$ cat src/rtl/lsu_pkg.sv
// Shared definitions for the load/store unit: FSM states, funct3 codes and
// access-size decode helpers.
package lsu_pkg;

    typedef enum logic [1:0] {
        ST_IDLE = 2'd0,
        ST_RD   = 2'd1,
        ST_WR   = 2'd2,
        ST_RESP = 2'd3
    } lsu_state_t;

    typedef enum logic [1:0] {
        SZ_B = 2'd0,
        SZ_H = 2'd1,
        SZ_W = 2'd2
    } lsu_size_t;

    localparam logic [2:0] F3_B  = 3'b000;
    localparam logic [2:0] F3_H  = 3'b001;
    localparam logic [2:0] F3_W  = 3'b010;
    localparam logic [2:0] F3_BU = 3'b100;
    localparam logic [2:0] F3_HU = 3'b101;

    // Only the low two bits pick the size; 011/110/111 fall through to word.
    function automatic lsu_size_t size_of(input logic [2:0] f3);
        case (f3[1:0])
            2'b00:   size_of = SZ_B;
            2'b01:   size_of = SZ_H;
            default: size_of = SZ_W;
        endcase
    endfunction

    function automatic logic is_misaligned(input logic [2:0] f3, input logic [1:0] off);
        case (size_of(f3))
            SZ_H:    is_misaligned = off[0];
            SZ_W:    is_misaligned = |off;
            default: is_misaligned = 1'b0;
        endcase
    endfunction

endpackage

$ cat src/rtl/lsu_align.sv
// Combinational lane logic: merges store data into a memory word and
// extracts/extends a load result from a memory word.
module lsu_align
    import lsu_pkg::*;
(
    input  logic [2:0]  funct3,
    input  logic [1:0]  off,
    input  logic [31:0] word,
    input  logic [31:0] sdata,
    output logic [31:0] merged,
    output logic [31:0] extended
);

    logic [7:0]  lane_b;
    logic [15:0] lane_h;
    logic        is_signed;

    assign lane_b    = word[{off, 3'b000} +: 8];
    assign lane_h    = word[{off[1], 4'b0000} +: 16];
    assign is_signed = ~funct3[2];

    always_comb begin
        merged = word;
        case (size_of(funct3))
            SZ_B:    merged[{off, 3'b000} +: 8]     = sdata[7:0];
            SZ_H:    merged[{off[1], 4'b0000} +: 16] = sdata[15:0];
            default: merged = sdata;
        endcase
    end

    always_comb begin
        case (size_of(funct3))
            SZ_B:    extended = {{24{is_signed & lane_b[7]}}, lane_b};
            SZ_H:    extended = {{16{is_signed & lane_h[15]}}, lane_h};
            default: extended = word;
        endcase
    end

endmodule

$ cat src/rtl/load_store_unit.sv
// Multi-cycle load/store unit for a single-ported, combinational-read data memory.
// Define LSU_MISALIGN_TRAP_EN to flag misaligned accesses instead of masking the address.
module load_store_unit
    import lsu_pkg::*;
#(
    parameter int ADDR_W = 32
) (
    input  logic              clk,
    input  logic              rst_n,
    input  logic              reqValid,
    input  logic              reqWrite,
    input  logic [2:0]        funct3,
    input  logic [ADDR_W-1:0] reqAddr,
    input  logic [31:0]       reqData,
    output logic              busy,
    output logic              respValid,
    output logic [31:0]       loadData,
    output logic              misalign,
    output logic              memRead,
    output logic              memWrite,
    output logic [ADDR_W-1:0] memAddr,
    output logic [31:0]       memWData,
    input  logic [31:0]       memRData
);

    lsu_state_t        state_q, state_d;
    logic              write_q, write_d;
    logic [2:0]        funct3_q, funct3_d;
    logic [ADDR_W-1:0] addr_q, addr_d;
    logic [31:0]       wdata_q, wdata_d;
    logic [31:0]       word_q, word_d;
    logic [31:0]       load_data_q, load_data_d;
    logic [ADDR_W-1:0] addr_eff;
    logic              trap;
    logic [31:0]       align_word;
    logic [31:0]       merged;
    logic [31:0]       extended;
`ifdef LSU_MISALIGN_TRAP_EN
    logic              misalign_q, misalign_d;
`endif

`ifdef LSU_MISALIGN_TRAP_EN
    assign trap     = is_misaligned(funct3, reqAddr[1:0]);
    assign addr_eff = reqAddr;
`else
    // Offending low bits are dropped so the access lands on its natural boundary.
    assign trap = 1'b0;
    always_comb begin
        addr_eff = reqAddr;
        case (size_of(funct3))
            SZ_H:    addr_eff[0]   = 1'b0;
            SZ_W:    addr_eff[1:0] = 2'b00;
            default: addr_eff      = reqAddr;
        endcase
    end
`endif

    // In RD the word is still on the bus, so extract straight from memRData.
    assign align_word = (state_q == ST_RD) ? memRData : word_q;

    lsu_align u_align (
        .funct3   (funct3_q),
        .off      (addr_q[1:0]),
        .word     (align_word),
        .sdata    (wdata_q),
        .merged   (merged),
        .extended (extended)
    );

    always_comb begin
        state_d     = state_q;
        write_d     = write_q;
        funct3_d    = funct3_q;
        addr_d      = addr_q;
        wdata_d     = wdata_q;
        word_d      = word_q;
        load_data_d = load_data_q;
`ifdef LSU_MISALIGN_TRAP_EN
        misalign_d  = misalign_q;
`endif
        case (state_q)
            ST_IDLE: begin
                if (reqValid) begin
                    write_d  = reqWrite;
                    funct3_d = funct3;
                    addr_d   = addr_eff;
                    wdata_d  = reqData;
`ifdef LSU_MISALIGN_TRAP_EN
                    misalign_d = trap;
`endif
                    if (trap) begin
                        state_d     = ST_RESP;
                        load_data_d = 32'h0;
                    end else if (reqWrite && size_of(funct3) == SZ_W) begin
                        state_d = ST_WR;
                    end else begin
                        state_d = ST_RD;
                    end
                end
            end
            ST_RD: begin
                word_d = memRData;
                if (write_q) begin
                    state_d = ST_WR;
                end else begin
                    state_d     = ST_RESP;
                    load_data_d = extended;
                end
            end
            ST_WR:   state_d = ST_RESP;
            default: state_d = ST_IDLE;
        endcase
    end

    always_ff @(posedge clk or negedge rst_n) begin
        if (!rst_n) begin
            state_q     <= ST_IDLE;
            write_q     <= 1'b0;
            funct3_q    <= 3'b000;
            addr_q      <= '0;
            wdata_q     <= 32'h0;
            word_q      <= 32'h0;
            load_data_q <= 32'h0;
`ifdef LSU_MISALIGN_TRAP_EN
            misalign_q  <= 1'b0;
`endif
        end else begin
            state_q     <= state_d;
            write_q     <= write_d;
            funct3_q    <= funct3_d;
            addr_q      <= addr_d;
            wdata_q     <= wdata_d;
            word_q      <= word_d;
            load_data_q <= load_data_d;
`ifdef LSU_MISALIGN_TRAP_EN
            misalign_q  <= misalign_d;
`endif
        end
    end

    // Strobes are pure state decodes so reset drops them without waiting for an edge.
    assign busy      = ((state_q == ST_IDLE) && reqValid) || (state_q == ST_RD) || (state_q == ST_WR);
    assign respValid = (state_q == ST_RESP);
    assign memRead   = (state_q == ST_RD);
    assign memWrite  = (state_q == ST_WR);
    assign memAddr   = {addr_q[ADDR_W-1:2], 2'b00};
    assign memWData  = (state_q == ST_WR) ? merged : 32'h0;
    assign loadData  = load_data_q;
`ifdef LSU_MISALIGN_TRAP_EN
    assign misalign  = respValid & misalign_q;
`else
    assign misalign  = 1'b0;
`endif

endmodule

$ cat config.mk
export PLATFORM = asap7
export DESIGN_NAME = load_store_unit
export DESIGN_NICKNAME = d
export VERILOG_FILES = /design/src/rtl/lsu_pkg.sv /design/src/rtl/lsu_align.sv /design/src/rtl/load_store_unit.sv
export SDC_FILE = /design/constraint.sdc
export NUM_CORES = 1
export LEC_CHECK = 0
export ABC_CLOCK_PERIOD_IN_PS = 450
export BUFFER_PORTS_ARGS = -buffer_cell BUFx3_ASAP7_75t_R
export CAP_MARGIN = 20
export CORE_ASPECT_RATIO = 2
export CORE_MARGIN = 1
export CORE_UTILIZATION = 55
export CORNER = TC
export CTS_BUF_LIST = BUFx16f_ASAP7_75t_R
export CTS_CLUSTER_DIAMETER = 8
export CTS_CLUSTER_SIZE = 16
export DETAILED_ROUTE_END_ITERATION = 8
export PLACE_DENSITY = 0.82
export SLEW_MARGIN = 10
export SYNTH_ARGS = -nofsm -noshare
export SYNTH_HDL_FRONTEND = slang
export SYNTH_SLANG_ARGS = --single-unit
$ cat constraint.sdc
# times in ps, capacitances in fF
create_clock -name clk -period 450 [get_ports clk]
set_clock_uncertainty 10 [all_clocks]
set_input_delay 45 -clock clk [delete_from_list [all_inputs] [get_ports clk]]
set_output_delay 45 -clock clk [all_outputs]
set_load 1 [all_outputs]
$ cat asap7_excerpts/config.mk
# Excerpt of asap7/config.mk
# A value set with ?= is a default, which the design's own settings replace.
export DONT_USE_CELLS          = *x1p*_ASAP7* *xp*_ASAP7*
export DONT_USE_CELLS          += SDF* ICG*
export PLACE_DENSITY ?= 0.60
export MIN_ROUTING_LAYER       ?= M2
export MIN_CLK_ROUTING_LAYER   ?= M4
export MAX_ROUTING_LAYER       ?= M7
$ cat asap7_excerpts/tech.lef
# Excerpt of asap7/lef/asap7_tech_1x_201209.lef
LAYER M2
  TYPE ROUTING ;
  DIRECTION HORIZONTAL ;
  WIDTH 0.018 ;
  PITCH 0.045 0.036 ;
END M2
LAYER M3
  TYPE ROUTING ;
  DIRECTION VERTICAL ;
  PITCH 0.036 ;
  WIDTH 0.018 ;
END M3
LAYER M4
  TYPE ROUTING ;
  DIRECTION HORIZONTAL ;
  PITCH 0.048 ;
  WIDTH 0.024 ;
END M4
LAYER M5
  TYPE ROUTING ;
  DIRECTION VERTICAL ;
  PITCH 0.048 ;
  WIDTH 0.024 ;
END M5
LAYER M6
  TYPE ROUTING ;
  DIRECTION HORIZONTAL ;
  PITCH 0.064 ;
  WIDTH 0.032 ;
END M6
LAYER M7
  TYPE ROUTING ;
  DIRECTION VERTICAL ;
  PITCH 0.064 ;
  WIDTH 0.032 ;
  TYPE ROUTING ;
  DIRECTION VERTICAL ;
END M7
# Excerpt of asap7/lef/asap7sc7p5t_28_R_1x_220121a.lef
SITE asap7sc7p5t
  CLASS CORE ;
  SIZE 0.054 BY 0.270 ;
END asap7sc7p5t
$ cat asap7_excerpts/setRC.tcl
# Excerpt of asap7/setRC.tcl
# Resistance in kohm and capacitance in fF, per um of wire. Final timing uses extracted values instead.
set_layer_rc -layer M2 -resistance 4.62311E-02 -capacitance 1.84542E-01
set_layer_rc -layer M3 -resistance 3.63251E-02 -capacitance 1.53955E-01
set_layer_rc -layer M4 -resistance 2.03083E-02 -capacitance 1.89434E-01
set_layer_rc -layer M5 -resistance 1.93005E-02 -capacitance 1.71593E-01
set_layer_rc -layer M6 -resistance 1.18619E-02 -capacitance 1.76146E-01
set_layer_rc -layer M7 -resistance 1.25311E-02 -capacitance 1.47030E-01
set_wire_rc -signal -resistance 3.23151E-02 -capacitance 1.73323E-01
set_wire_rc -clock -resistance 5.13971E-02 -capacitance 1.44549E-01
$ cat asap7_excerpts/cells.lib
/* Excerpt of the cell library that the flow read, with its values unchanged. Cells: for some kinds
   of gate, the type with the most instances after synthesis (run 1). Some cells of the worst setup
   path after synthesis (run 1) are included. Delay tables are given for some arcs of that path.
   Further tables are examples, with their first few index points only. All files have the units and
   conditions of the first. Other cells, attributes and tables are omitted. */
/* asap7/lib/NLDM/asap7sc7p5t_AO_RVT_TT_nldm_211120.lib.gz */
library (asap7sc7p5t_AO_RVT_TT_nldm_211120) {
  delay_model : table_lookup;
  capacitive_load_unit (1,ff);
  leakage_power_unit : "1pW";
  time_unit : "1ps";
  voltage_unit : "1V";
  nom_temperature : 25;
  nom_voltage : 0.7;
  operating_conditions (PVT_0P7V_25C) {
    process : 1;
    temperature : 25;
    voltage : 0.7;
  }
  power_lut_template (power_template_7x7_x1) {
    variable_1 : input_transition_time;
    variable_2 : total_output_net_capacitance;
  }
  cell (AO21x1_ASAP7_75t_R) {
    area : 0.08748;
    leakage_power () {
      value : 121.333;
    }
    pin (Y) {
      direction : output;
      function : "(A1 * A2) + (B)";
      max_capacitance : 46.08;
      internal_power () {
        related_pin : "B";
        when : "(!A1 * !A2)";
        rise_power (power_template_7x7_x1) {
          index_1 ("5, 10");
          index_2 ("0.72, 1.44, 2.88");
          values ( \
            "0.101072, 0.105126, 0.108445", \
            "0.096912, 0.100737, 0.104178" \
          );
        }
      }
    }
    pin (A1) {
      direction : input;
      capacitance : 0.556025;
    }
    pin (A2) {
      direction : input;
      capacitance : 0.57002;
    }
    pin (B) {
      direction : input;
      capacitance : 0.570737;
    }
  }
}
/* asap7/lib/NLDM/asap7sc7p5t_INVBUF_RVT_TT_nldm_220122.lib.gz */
library (asap7sc7p5t_INVBUF_RVT_TT_nldm_211120) {
  lu_table_template (delay_template_7x7_x1) {
    variable_1 : input_net_transition;
    variable_2 : total_output_net_capacitance;
  }
  cell (BUFx2_ASAP7_75t_R) {
    area : 0.0729;
    pin (Y) {
      direction : output;
      function : "A";
      max_capacitance : 92.16;
      timing () {
        related_pin : "A";
        timing_sense : positive_unate;
        timing_type : combinational;
        cell_fall (delay_template_7x7_x1) {
          index_1 ("5, 10, 20, 40, 80, 160, 320");
          index_2 ("1.44, 2.88, 5.76, 11.52, 23.04, 46.08, 92.16");
          values ( \
            "18.469, 21.5177, 26.7805, 36.4587, 55.2937, 92.8053, 167.651", \
            "20.1543, 23.2247, 28.4881, 38.1668, 57.0363, 94.5265, 169.396", \
            "23.8343, 26.8191, 32.0155, 41.7962, 60.6564, 98.2173, 173.081", \
            "30.2713, 33.4216, 38.7057, 48.4234, 67.1997, 104.667, 179.54", \
            "39.1506, 42.5447, 48.1008, 57.9234, 76.8625, 114.324, 189.127", \
            "51.4428, 55.2048, 61.1634, 71.2342, 90.1515, 127.804, 202.553", \
            "67.8243, 72.1925, 78.8022, 89.4095, 108.375, 145.638, 220.33" \
          );
        }
      }
    }
    pin (A) {
      direction : input;
      capacitance : 0.534279;
    }
  }
  cell (INVx1_ASAP7_75t_R) {
    area : 0.04374;
    leakage_power () {
      value : 51.1588;
    }
    pin (Y) {
      direction : output;
      function : "!A";
      max_capacitance : 46.08;
      timing () {
        related_pin : "A";
        timing_sense : negative_unate;
        timing_type : combinational;
        cell_fall (delay_template_7x7_x1) {
          index_1 ("5, 10, 20, 40, 80, 160, 320");
          index_2 ("0.72, 1.44, 2.88, 5.76, 11.52, 23.04, 46.08");
          values ( \
            "6.00518, 8.39622, 13.0781, 22.4237, 41.1426, 78.379, 153.031", \
            "7.71302, 10.1596, 14.8368, 24.1492, 42.761, 80.0613, 154.617", \
            "10.1061, 13.3743, 18.4017, 27.697, 46.399, 83.5346, 158.105", \
            "13.269, 17.8226, 24.5832, 35.049, 53.655, 90.7296, 165.181", \
            "17.3575, 23.7179, 33.1966, 47.1425, 68.0362, 105.158, 179.514", \
            "22.5185, 31.2389, 44.3655, 63.7283, 92.1292, 134.491, 208.906", \
            "28.6074, 40.4989, 58.5851, 85.3283, 124.678, 182.428, 267.697" \
          );
        }
      }
    }
    pin (A) {
      direction : input;
      capacitance : 0.619928;
    }
  }
}
/* asap7/lib/NLDM/asap7sc7p5t_SEQ_RVT_TT_nldm_220123.lib */
library (asap7sc7p5t_SEQ_RVT_TT_nldm_220123) {
  power_lut_template (passive_power_template_7x1) {
    variable_1 : input_transition_time;
  }
  cell (DFFASRHQNx1_ASAP7_75t_R) {
    area : 0.37908;
    leakage_power () {
      value : 288.555;
    }
    pin (QN) {
      direction : output;
      function : "IQN";
      max_capacitance : 46.08;
    }
    pin (CLK) {
      direction : input;
      capacitance : 0.462899;
      internal_power () {
        when : "(!D * !RESETN * !SETN * !QN)";
        rise_power (passive_power_template_7x1) {
          index_1 ("5, 10");
          values ( \
            "0.267014, 0.264108" \
          );
        }
      }
    }
    pin (D) {
      direction : input;
      capacitance : 0.561679;
    }
    pin (RESETN) {
      direction : input;
      capacitance : 0.73979;
    }
    pin (SETN) {
      direction : input;
      capacitance : 1.07945;
    }
    ff (IQN,IQNN) {
      clear : "!SETN";
      clocked_on : "CLK";
      next_state : "!D";
      preset : "!RESETN";
    }
  }
}
/* asap7/lib/NLDM/asap7sc7p5t_SIMPLE_RVT_TT_nldm_211120.lib.gz */
library (asap7sc7p5t_SIMPLE_RVT_TT_nldm_211120) {
  lu_table_template (delay_template_7x7_x1) {
    variable_1 : input_net_transition;
    variable_2 : total_output_net_capacitance;
  }
  cell (NAND2x1_ASAP7_75t_R) {
    area : 0.08748;
    pin (Y) {
      direction : output;
      function : "(!A) + (!B)";
      max_capacitance : 46.08;
      timing () {
        related_pin : "B";
        timing_sense : negative_unate;
        timing_type : combinational;
        cell_rise (delay_template_7x7_x1) {
          index_1 ("5, 10, 20, 40, 80, 160, 320");
          index_2 ("0.72, 1.44, 2.88, 5.76, 11.52, 23.04, 46.08");
          values ( \
            "8.419, 11.4826, 17.3441, 28.825, 51.5979, 97.0323, 187.847", \
            "10.162, 13.1686, 19.0423, 30.5922, 53.3917, 98.8044, 189.635", \
            "13.3084, 16.7799, 22.6515, 34.1504, 57.0868, 102.469, 193.251", \
            "17.7759, 22.5123, 29.8862, 41.8162, 64.6018, 110.272, 200.694", \
            "24.1527, 30.6965, 40.686, 55.8825, 79.3889, 124.63, 215.237", \
            "33.4962, 42.2914, 56.0224, 77.1194, 108.249, 155.287, 246.146", \
            "47.5216, 58.9688, 78.0247, 106.629, 149.89, 212.137, 307.112" \
          );
        }
      }
    }
    pin (A) {
      direction : input;
      capacitance : 0.990183;
    }
    pin (B) {
      direction : input;
      capacitance : 0.990331;
    }
  }
}
After elaboration in Yosys (flattened, before gate mapping). Cells that the tools add are included. Widths: inputs -> output; s select.

Flip-flop bits (word level): 134. Input port bits: 103.

Equal/unequal tests: 10. Reduce and logical (&&, ||, !) cells: 11. Shift-type cells: 6. Add/sub/neg operators: 2. Muxes and demuxes: 16. Bitwise logic cells: 4.

Operators by type and width (number): $pmux 32 s2 (2); $bwmux 32 (2); $mux 32 (2); $shift 16x7->32 const A (1); $shift 8x7->32 const A (1); $shiftx 16x7->32 (1); $shiftx 32x6->16 (1); $shiftx 32x6->8 (1); $shiftx 8x7->32 (1); $neg 5->7 (2); $eq 2x1->1 const B (5); $eq 2x2->1 const B (4); $logic_not 2->1 (4); $mux 2 (4); $pmux 2 s2 (2); $pmux 2 s3 (1); $reduce_and 2->1 (2); $mux 1 (3); $and 1x1->1 (2); $logic_and 1x1->1 (2); $logic_or 1x1->1 (2); $ne 2x2->1 const B (1); $not 1->1 (2); $reduce_or 2->1 (1).

Logic depth before layout (Yosys ltp). Gate-level depths: netlist (run 1).

Word-level depth: 9. Depth in mapped cells: 9. Gate-level depth less buffers: 8.

Hierarchy. A second synthesis (run 1) with hierarchy kept.

Cells, all modules: 865. Area, all modules: 113.214 sq um.

By module, submodules not included: load_store_unit (sequential area each 50.797 sq um, times used 1, area each 92.073 sq um, cells each 663); lsu_align (sequential area each 0.000 sq um, times used 1, area each 21.141 sq um, cells each 202).

Worst setup path before layout (run 1). No wires, ideal clock.

Path type: register to output. Start point: register state_q[0]. End point: output memWData[17]. Stages on the path, launching flop included: 7. Path slack: 138.2 ps. Arrival: 256.8 ps. Path buffers: 3. Path through: DFFASRHQNx1 BUFx3 BUFx3 NAND2x1 INVx1 BUFx2 OA21x2.

Elaborated cells between the ends (all ways): 7.

RTL lines: start, declared (line load_store_unit.sv:26) `lsu_state_t state_q, state_d;`; start signal, assigned (line load_store_unit.sv:128) `state_q <= state_d;`; $eq 2x2->1; via memWrite (line load_store_unit.sv:20) `output logic memWrite,`; $mux 32 (line load_store_unit.sv:147) `assign memWData = (state_q == ST_WR) ? merged : 32'h0;`; end, declared (line load_store_unit.sv:22) `output logic [31:0] memWData,`.

The timed path passes the listed nets, and every way through them passes these cells.

Worst setup path after layout (run 1).
Start point: register state_q[1]. End point: output memWData[10].

Word-level cells in the longest chain between the ends: 5. Elaborated cells between the ends (all ways): 7.

RTL lines: $eq 2x1->1 (line load_store_unit.sv:59) `assign align_word = (state_q == ST_RD) ? memRData : word_q;`; $mux 32; $bwmux 32 (on tied branches) (line lsu_align.sv:26, lsu_align.sv:25); $pmux 32 s2 (line lsu_align.sv:24) `case (size_of(funct3))`; $mux 32 * (line load_store_unit.sv:147).

Every way passes the cells marked *; elsewhere a longest branch is shown, timed or not.

The excerpt's cells in the synthesized netlist (run 1).
Instances and area: DFFASRHQNx1 (number 134, total area 50.797 sq um); AO21x1 (number 99, total area 8.661 sq um); INVx1 (number 98, total area 4.287 sq um); BUFx2 (number 79, total area 5.759 sq um); NAND2x1 (number 52, total area 4.549 sq um); other types (31) (number 351, total area 37.646 sq um); total (number 813, total area 111.697 sq um).

Cell delays on the worst setup path before layout (run 1). No wires, ideal clock.

Path type: register to output. Clock arrival at the launching flip-flop: 0.0 ps.

Arc by arc: DFFASRHQNx1 (timing arc CLK to QN, transitions rise to fall, input transition 0.0 ps, load 2.99 fF, cell delay 66.0 ps, arrival at the output 66.0 ps); BUFx3 (timing arc A to Y, transitions fall to fall, input transition 38.9 ps, load 5.74 fF, cell delay 34.0 ps, arrival at the output 100.0 ps); BUFx3 (timing arc A to Y, transitions fall to fall, input transition 18.2 ps, load 8.35 fF, cell delay 30.2 ps, arrival at the output 130.3 ps); NAND2x1 (timing arc B to Y, transitions fall to rise, input transition 23.2 ps, load 5.01 fF, cell delay 32.3 ps, arrival at the output 162.6 ps); INVx1 (timing arc A to Y, transitions rise to fall, input transition 50.8 ps, load 4.27 fF, cell delay 32.4 ps, arrival at the output 195.0 ps); BUFx2 (timing arc A to Y, transitions fall to fall, input transition 38.6 ps, load 6.09 fF, cell delay 38.8 ps, arrival at the output 233.8 ps); OA21x2 (timing arc B to Y, transitions fall to fall, input transition 25.2 ps, load 1.00 fF, cell delay 23.0 ps, arrival at the output 256.8 ps).

Arrival: 256.8 ps. Data required time: 395.0 ps. Path slack: 138.2 ps.

==> out/results.ini, run 1 <==
[synthesis]
synthFlopType=DFFASRHQNx1
yosysTopAreaCellShare=0.455
yosysTopAreaCell=DFFASRHQNx1
yosysMostFrequentCell=DFFASRHQNx1
netlist_area_um2=112
ys_ff_latch=134
avgSynthCellArea_um2=0.137
ys_warn_count=1
synth_common_cells=134 x DFFASRHQNx1, 99 x AO21x1, 98 x INVx1
synthTopCellsByArea=DFFASRHQNx1 45%, AO21x1 7.8%, BUFx2 5.2%
async_flop_share=1.00
ys_seq_area_frac=0.455
synth_cells=813
synth.distinct_cells=36

[flow_run]
max_cap_viol_count=0

[setup_path]
cp_top_family=compound AO/OA/AOI/OAI gates
critical_path_class=reg -> out
crit_required_ps=395
slowest_stage=DFFASRHQNx1
reg2regPathDepth=6
cp_common_cell=BUFx3
worst-path-max-fanout=14
slowest_delay_ps=94
reg2reg_from=state_q[1]
cp-end-kind=output port
critPathLaunchType=register
path_cells=BUFx3 -> AND3x1 -> AO21x1 -> OA21x2 -> OA222x2 -> NOR2x1 -> BUFx3
regToRegEndpoint=loadData[28]
worstPathArrival_ps=367
ff2ff_setup_slack_ps=84
crit_buf_inv=2

[drt]
routed_wirelength_um=2880
detailedRoute.firstIterationViolations=268
viasPerCell=6.79
drc=0
first_pass_iters=4
ant_nets=0
vias=8748
wl_per_cell_um=2.23

[floorplan]
die_x_um=12.1
design.core.area_um2=201
initial_core_util=0.557
io_pins=204
rows=74
fp.dieArea_um2=268
die_h_um=22.2

[grt]
grt_overflow=0
grt_first_pass_wirelength_um=4310
grt_max_degree=71
grt.total_usage=0.131
grt_pass1_vias=8153

[clock_network]
cts-root-buf=BUFx16f
numClockSinks=134
cts_max_path_buffers=2
htreeDepth=4
clk_pin_slew_worst_paths_ps=11
cts_tree=built
insertion_delay_ps=62
numCtsBuffers=17

[finish]
antenna_cells=0
num-nets-final=1231
syn_to_final_growth_pct=28.0
nFillCells=1058
final_cell_count_no_fill=1289
drive_gt1_frac=0.389

[sta]
setup_tns_ps=0
tightest_slew_ps=168
max_freq_ghz=2.37
slew_viol_final=0
fin_crit_sh=0.937
relSlewSlack=0.476
whs_ps=0.303
period_minus_slack_ps=422
rsz0062_at_grt=false
setup-violations-final=0
setup_ws_ps=28.5
hold_viol_final=0

[worst_hold_path]
hp-class=in -> async

[power_and_ir_drop]
p_total_mw=2.56
irDropWorstVdd_mv=7.18
p_per_area_nw_per_um2=17900
leakagePower_nw=104

[outcome]
status=finished, final reports clean

[place]
numPlacedInstances=1216
gp_congestion=0.633
portBuffers=200
post-place-ws_ps=95.3
place_hpwl_um=2240

-- worst reg2reg max path, delay by kind of cell (launching register included) --
family	cells	stage delay, ps
buf+inv	1	49
flops	1	94
compound gates	4	156
simple gates	1	31
-- worst max-delay path by stage --
stage,startpoint,endpoint,slack [ps],cells past startpoint
after CTS,state_q[1],memWData[10],32,7
after floorplan,state_q[0],memWData[17],138,6
final,state_q[1],memWData[10],28,7
after global placement,state_q[1],loadData[24],97,6
after detailed placement,state_q[1],loadData[28],95,6
after global routing,funct3_q[1],memWData[12],19,5
-- state kept, by name, summed over array words and instances (netlist names) --
| register | count |
|---|---|
| addr_q | 32 |
| loadData | 32 |
| wdata_q | 32 |
| word_q | 32 |
| funct3_q | 3 |
| state_q | 2 |
| write_q | 1 |
-- logic make-up (layout without fill, tap and decap cells) --
group	count (synthesis)	in the layout	synth area share
and+or+nand+nor	218	218	0.172
buffers and inverters	205	398	0.113
AOI/OAI and AO/OA	254	254	0.259
DFF	134	134	0.455
other	2	137	0.000783
-- layout make-up --
type | count | area, µm² | area share
inverter | 109 | 5.00 | 0.0350
tie | 137 | 5.99 | 0.0419
sequential | 134 | 50.8 | 0.355
multi-input combinational | 472 | 48.2 | 0.337
timing repair buffer | 257 | 22.1 | 0.155
tap | 148 | 4.32 | 0.0302
clock buffer | 17 | 5.45 | 0.0381
clock inverter | 15 | 1.09 | 0.00765
-- routing by layer --
layer  global-route usage  vias to the layer above  wire [µm]  share of wire
M1                      -                     3180          -              -
M2                  0.235                     4652        790           0.27
M3                  0.295                      744       1540           0.54
M4                 0.0452                      166        330           0.11
M5                 0.0647                        6        212          0.074
M6                      0                        0          0              0
M7                      0                        -          0              0
-- stage by stage --
step,area (µm²),utilization
6_report,143,0.712
5_1_grt,143,0.712
4_1_cts,143,0.712
3_5_place_dp,133,0.665
3_3_place_gp,133,0.665
2_1_floorplan,118,-
-- cell usage in the layout, fill, tap and decap left out, drive strengths merged --
master / synthesis / routed
BUF: 96 / 274
DFFASRHQN: 134 / 134
TIEHI: 1 / 134
INV: 109 / 124
AO21: 99 / 99
NOR2: 62 / 62
NAND2: 53 / 53
AND2: 49 / 49
OA21: 47 / 47
AND3: 24 / 24
OR3: 22 / 22
AOI22: 22 / 22
OA211: 21 / 21
OA222: 14 / 14
OAI21: 12 / 12
AO221: 10 / 10
OR2: 7 / 7
AO22: 7 / 7
AOI221: 6 / 6
AOI21: 4 / 4
OAI22: 4 / 4
TIELO: 1 / 3
OA33: 2 / 2
OA31: 2 / 2
AO32: 2 / 2
AO31: 1 / 1
OA22: 1 / 1
OR4: 1 / 1
-- power breakdown --
| part | switching [mW] | internal, mW | leakage, nW |
|---|---|---|---|
| clock network | 0.168 | 0.269 | 9.85 |
| logic | 0.697 | 0.672 | 70.9 |
| registers | 0.136 | 0.615 | 23.7 |
-- timing repair --
| item | CTS | global route |
|---|---|---|
| endpoints found under the hold margin | 77 | 1 |
| gates resized for setup | 0 | 0 |
| setup buffers | 0 | 0 |
| hold buffers | 40 | 1 |
(Power assumes the default switching activity.)
==> inputs of run 2 (changes only) <==
CORE_MARGIN = 2   (was 1)
MAX_ROUTING_LAYER = M5   (was unset)
PLACE_DENSITY = 0.91   (was 0.82)
==> run 2 against run 1 <==
Compared with the run above:
- worst hold slack improved by 2.4 ps
- register-to-register slack worse by 9 ps
- sequential share of layout area rose by 0.15 points
- combinational power about the same
- critical path depth unchanged
- final cell count is 0.54% lower
- count of clock-buffer cells in the layout stayed put
- worst setup slack got worse by 17 ps
- flip-flop and latch count is the same
- total power increased by 0.23%
- wire length rose by 8.4%
- largest power group unchanged
==> out/results.ini, run 2 (same netlist as run 1, synthesis figures left out) <==
[sta]
setup_tns_ps=0  ; unchanged
tightest_slew_ps=229  ; +61.8 ps
fin_crit_sh=0.974  ; +0.0368
period_minus_slack_ps=438  ; +16.6 ps
setup-violations-final=0  ; unchanged
setup_ws_ps=11.9  ; -16.6 ps
rsz0062_at_grt=false
hold_viol_final=0  ; unchanged
relSlewSlack=0.283  ; -0.193
slew_viol_final=0  ; unchanged
max_freq_ghz=2.28  ; -3.8%

[finish]
layout_common_cells=210 x BUFx3, 134 x DFFASRHQNx1, 134 x TIEHIx1
final_common_cell=BUFx3
syn_to_final_growth_pct=27.5
multiInputGateArea_um2=48.2  ; +0.18%
num-nets-final=1225  ; -0.49%
utilization=0.713  ; +0.000928
drive_gt1_frac=0.383  ; -0.00642
antenna_cells=0  ; unchanged
seq_area_um2=50.8  ; unchanged
nFillCells=907  ; -14%

[setup_path]
ff2ff_setup_slack_ps=75  ; -9 ps
worstPathArrival_ps=383  ; +17 ps
cp-end-kind=output port
reg2reg_from=addr_q[1]
worst-path-max-fanout=12  ; -2
critical_path_class=reg -> out
reg2regPathDepth=6  ; unchanged
critPathLaunchType=register
crit_required_ps=395  ; about the same
regToRegEndpoint=loadData[29]

[clock_network]
ctsResizeCount=0  ; unchanged
cts-root-buf=BUFx16f
clk_pin_slew_worst_paths_ps=11  ; about the same
cts_tree=built
insertion_delay_ps=60  ; -2 ps
numClockSinks=134  ; unchanged
numCtsBuffers=17  ; unchanged
htreeDepth=4  ; unchanged
cts_max_path_buffers=2  ; unchanged

[worst_hold_path]
min-delay-start=memRData[5]
hp-class=in -> reg
whs_path_depth=2
min_to=word_q[5]

[drt]
first_pass_iters=4  ; unchanged
routed_wirelength_um=3120  ; +8.4%
ant_nets=0  ; unchanged
detailedRoute.firstIterationViolations=337  ; +26%
vias=8959  ; +2.4%
wl_per_cell_um=2.43  ; +9.0%
viasPerCell=6.99  ; +3.0%
drc=0  ; unchanged

[power_and_ir_drop]
p_per_area_nw_per_um2=18000  ; +0.64%
swShare=0.392  ; +0.000909
leakagePower_nw=104  ; -0.66%
power.switching_mw=1.01  ; +0.46%
p_clk_frac=0.166  ; -0.005
p_seq_frac=0.290  ; -0.004
pwr-share-comb=0.543  ; +0.008
p_int_mw=1.56  ; about the same
irDropWorstVdd_mv=6.55  ; -8.7%

[floorplan]
fp.dieArea_um2=340  ; +27%
io_pins=204  ; unchanged
design.core.area_um2=200  ; -0.54%
die_h_um=24.2  ; +9.0%
die_x_um=14.1  ; +17%
rows=74  ; unchanged
initial_core_util=0.560  ; +0.00301

[grt]
grt_max_degree=101  ; +42%
grt_pass1_vias=8236  ; +1.0%
grt.total_usage=0.141  ; +0.0103
grt_overflow=0  ; unchanged
grt_first_pass_wirelength_um=4620  ; +7.2%

[place]
post-place-ws_ps=61.6  ; -33.7 ps
gp_congestion=0.779  ; +23%
portBuffers=200  ; unchanged
place_hpwl_um=2370  ; +5.7%

[outcome]
status=finished, final reports clean

[flow_run]
max_cap_viol_count=0  ; unchanged

[run 2: cell types whose count changed in the layout (fill, tap and decap cells not counted), sizes merged]
cell,before,now
BUF,274,267
INV,124,123
NAND2,53,54
[run 2: layout make-up]
type | instances | share of cell area
inverter | 109 | 0.0351
clock buffer | 17 | 0.0383
tie | 137 | 0.0421
tap | 148 | 0.0303
multi-input combinational | 473 | 0.339
clock inverter | 14 | 0.00615
sequential | 134 | 0.357
timing repair buffer | 250 | 0.152
[run 2: power by group through the flow]
stage,clock (mW),sequential [mW],combinational (mW)
after global placement,0,0.744,1.34
after detailed placement,0,0.749,1.36
after CTS,0.425,0.744,1.38
after floorplan,0,0.715,1.10
after global routing,0.437,0.752,1.45
final,0.426,0.744,1.39
[run 2: per-layer routing]
metal,up-vias,GRT usage,part of all wire,routed length (µm)
M4,162,0.0472,0.14,448
M6,0,-,0,0
M1,3168,-,-,-
M2,4745,0.210,0.29,892
M3,884,0.224,0.50,1560
M5,0,0.0502,0.071,221
M7,-,-,0,0
[run 2: per-stage QoR]
| step | hold WS (ps) | std cells | instance area, µm² | total power [mW] |
|---|---|---|---|---|
| final | 2.74 | 1282 | 142 | 2.56 |
| after global routing | 0.817 | 1282 | 142 | 2.63 |
| after CTS | 0.278 | 1280 | 142 | 2.55 |
| after detailed placement | 47.1 | 1214 | 133 | 2.11 |
| after global placement | 47.0 | 1214 | 133 | 2.09 |
| after floorplan | 13.8 | 948 | 118 | 1.81 |
[run 2: worst max-delay path, stage by stage (launching register included)]
cell and delay [ps]:
DFFASRHQNx1 96, NAND2x2 57, INVx3 28, OA21x2 43
OAI21x1 18, OA222x2 41, NOR2x1 13, BUFx3 23
[run 2: what timing repair did]
item,CTS,global route
setup buffers,0,2
hold endpoints to repair,35,0
gates cloned,1,0
endpoints found under the setup margin,1,5
hold buffers,34,0
pin swaps,1,0
[run 2: worst max-delay path by stage]
stage	endpoint	startpoint
6_report	memWData[24]	state_q[1]
5_1_grt	memWData[24]	state_q[1]
4_1_cts	memWData[24]	state_q[1]
3_5_place_dp	memWData[24]	state_q[1]
3_3_place_gp	memWData[14]	state_q[1]
2_1_floorplan	memWData[17]	state_q[0]
==> inputs of run 3 (changes only) <==
MAX_ROUTING_LAYER = unset   (was M5)
==> run 3 against run 2 <==
Compared with the run above:
- final area grew 1.1%
- largest power group unchanged
- sequential power hardly changed
- critical endpoint is now memWData[18]
- largest cell class unchanged
- final cell count rose by 0.78%
==> out/results.ini, run 3 (same netlist as run 1, synthesis figures left out) <==
[drt]
routed_wirelength_um=3180  ; +1.8%
ant_nets=0  ; unchanged
vias=9043  ; +0.94%
first_pass_iters=4  ; unchanged
wl_m2_um=867  ; -2.8%
wl_per_cell_um=2.46  ; +1.0%
drc=0  ; unchanged
m4_length_um=513  ; +15%
detailedRoute.firstIterationViolations=273  ; -19%
wl_m3_um=1640  ; +5.5%
viasPerCell=7.00  ; +0.16%

[finish]
final_common_cell=BUFx3
nFillCells=953  ; +5.1%
finalInstanceArea_um2=144  ; +1.1%
antenna_cells=0  ; unchanged
syn_to_final_growth_pct=28.8
multiInputGateArea_um2=48.2  ; unchanged
drive_gt1_frac=0.391  ; +0.00802
num-nets-final=1234  ; +0.73%
seq_area_um2=50.8  ; unchanged
layout_common_cells=209 x BUFx3, 134 x DFFASRHQNx1, 134 x TIEHIx1

[clock_network]
cts_tree=built
numCtsBuffers=17  ; unchanged
clk_pin_slew_worst_paths_ps=12  ; about the same
cts_max_path_buffers=2  ; unchanged
numClockSinks=134  ; unchanged
cts-root-buf=BUFx16f
htreeDepth=4  ; unchanged
insertion_delay_ps=65  ; +5 ps
ctsResizeCount=0  ; unchanged

[place]
post-place-ws_ps=66.1  ; +4.50 ps
place_hpwl_um=2320  ; -2.0%
portBuffers=200  ; unchanged
placed_area_um2=133  ; unchanged
gp_congestion=0.678  ; -13%

[setup_path]
critical_path_class=reg -> out
crit_required_ps=395  ; about the same
worst-path-max-fanout=28  ; +16
cp_top_family=buffers and inverters
reg2regPathDepth=6  ; unchanged
cp-end-kind=output port
crit_start=addr_q[1]
slowest_stage=DFFASRHQNx1
slowest_delay_ps=90  ; -6 ps
worstPathArrival_ps=373  ; -10 ps
path_cells=INVx2 -> AND2x4 -> NAND2x1 -> OA211x2 -> OA21x2 -> BUFx3
reg2reg_from=addr_q[1]
critPathLaunchType=register
crit_buf_inv=2  ; unchanged
ff2ff_setup_slack_ps=80  ; +5 ps
regToRegEndpoint=loadData[24]

[sta]
relSlewSlack=0.338  ; +0.0549
max_freq_ghz=2.34  ; +2.3%
setup-violations-final=0  ; unchanged
tightest_slew_ps=212  ; -17.6 ps
setup_tns_ps=0  ; unchanged
fin_crit_sh=0.951  ; -0.0223
period_minus_slack_ps=428  ; -10.0 ps
slew_viol_final=0  ; unchanged
rsz0062_at_grt=false
setup_ws_ps=21.9  ; +10.0 ps
hold_viol_final=0  ; unchanged
whs_ps=1.76  ; -0.988 ps

[power_and_ir_drop]
p_int_mw=1.57  ; +0.57%
p_seq_frac=0.286  ; -0.004
leakagePower_nw=105  ; +1.3%
p_per_area_nw_per_um2=18000  ; about the same
p_clk_frac=0.173  ; +0.007
irDropWorstVdd_mv=8.09  ; +23%
power.switching_mw=1.03  ; +2.1%
swShare=0.396  ; +0.00360
pwr-share-comb=0.541  ; -0.002

[floorplan]
fp.dieArea_um2=340  ; unchanged
die_h_um=24.2  ; unchanged
rows=74  ; unchanged
die_x_um=14.1  ; unchanged
initial_core_util=0.560  ; unchanged
design.core.area_um2=200  ; unchanged
io_pins=204  ; unchanged

[flow_run]
max_cap_viol_count=0  ; unchanged

[grt]
grt_overflow=0  ; unchanged
grtUsagem3=0.236  ; +0.0121
m4_usage=0.0563  ; +0.00911
grt_pass1_vias=8314  ; +0.95%
grt_max_degree=101  ; unchanged
grt.total_usage=0.111  ; -0.0301
use_m2=0.212  ; +0.00233
grt_busiest_layer=M3
grt_first_pass_wirelength_um=4740  ; +2.4%

[worst_hold_path]
whs_path_depth=2  ; unchanged
hp-class=in -> reg
min-delay-start=memRData[0]
min_to=word_q[0]

[outcome]
status=finished, final reports clean

==> run 3: cell count changes in the layout (fill, tap and decap cells not counted), sizes merged <==
cell	previous run	this run
INV	123	122
CKINVDC	0	2
BUF	267	276
==> run 3: routing by layer <==
layer  vias to the layer above  part of all wire
M7                           -                 0
M6                           0                 0
M5                           0             0.048
M4                         145              0.16
M3                         970              0.52
M2                        4741              0.27
M1                        3187                 -
==> run 3: timing repair <==
action	CTS	global route
pin swaps	1	0
setup buffers	0	2
setup endpoints to repair	2	5
hold endpoints to repair	41	2
hold buffers	41	2
gates cloned	1	0
==> run 3: worst max-delay path by stage <==
| stage | to | slack, ps | cells after the start |
|---|---|---|---|
| 6_report | memWData[18] | 22 | 6 |
| 4_1_cts | memWData[14] | 10 | 7 |
| 3_3_place_gp | memWData[14] | 72 | 7 |
| 3_5_place_dp | memWData[14] | 66 | 7 |
| 5_1_grt | memWData[26] | 16 | 7 |
| 2_1_floorplan | memWData[17] | 138 | 6 |
==> run 3: power by group through the flow <==
stage               Combinational [mW]  Sequential (mW)  Clock, mW
CTS                               1.38            0.743      0.448
finish                            1.40            0.741      0.449
global placement                  1.34            0.744          0
global route                      1.46            0.748      0.460
floorplan                         1.10            0.715          0
detailed placement                1.36            0.748          0
==> run 3: layout make-up <==
cell class	count	share of cell area
clock buffer	17	0.0379
tie	137	0.0416
timing repair buffer	259	0.156
sequential	134	0.353
clock inverter	15	0.0118
multi-input combinational	473	0.335
tap	148	0.0300
inverter	109	0.0348
==> run 3: per-stage QoR <==
step                 util  total power, mW  instances
detailed placement  0.668             2.10       1214
floorplan               -             1.81        948
global route        0.721             2.66       1292
global placement    0.668             2.09       1214
finish              0.721             2.59       1292
CTS                 0.719             2.57       1288
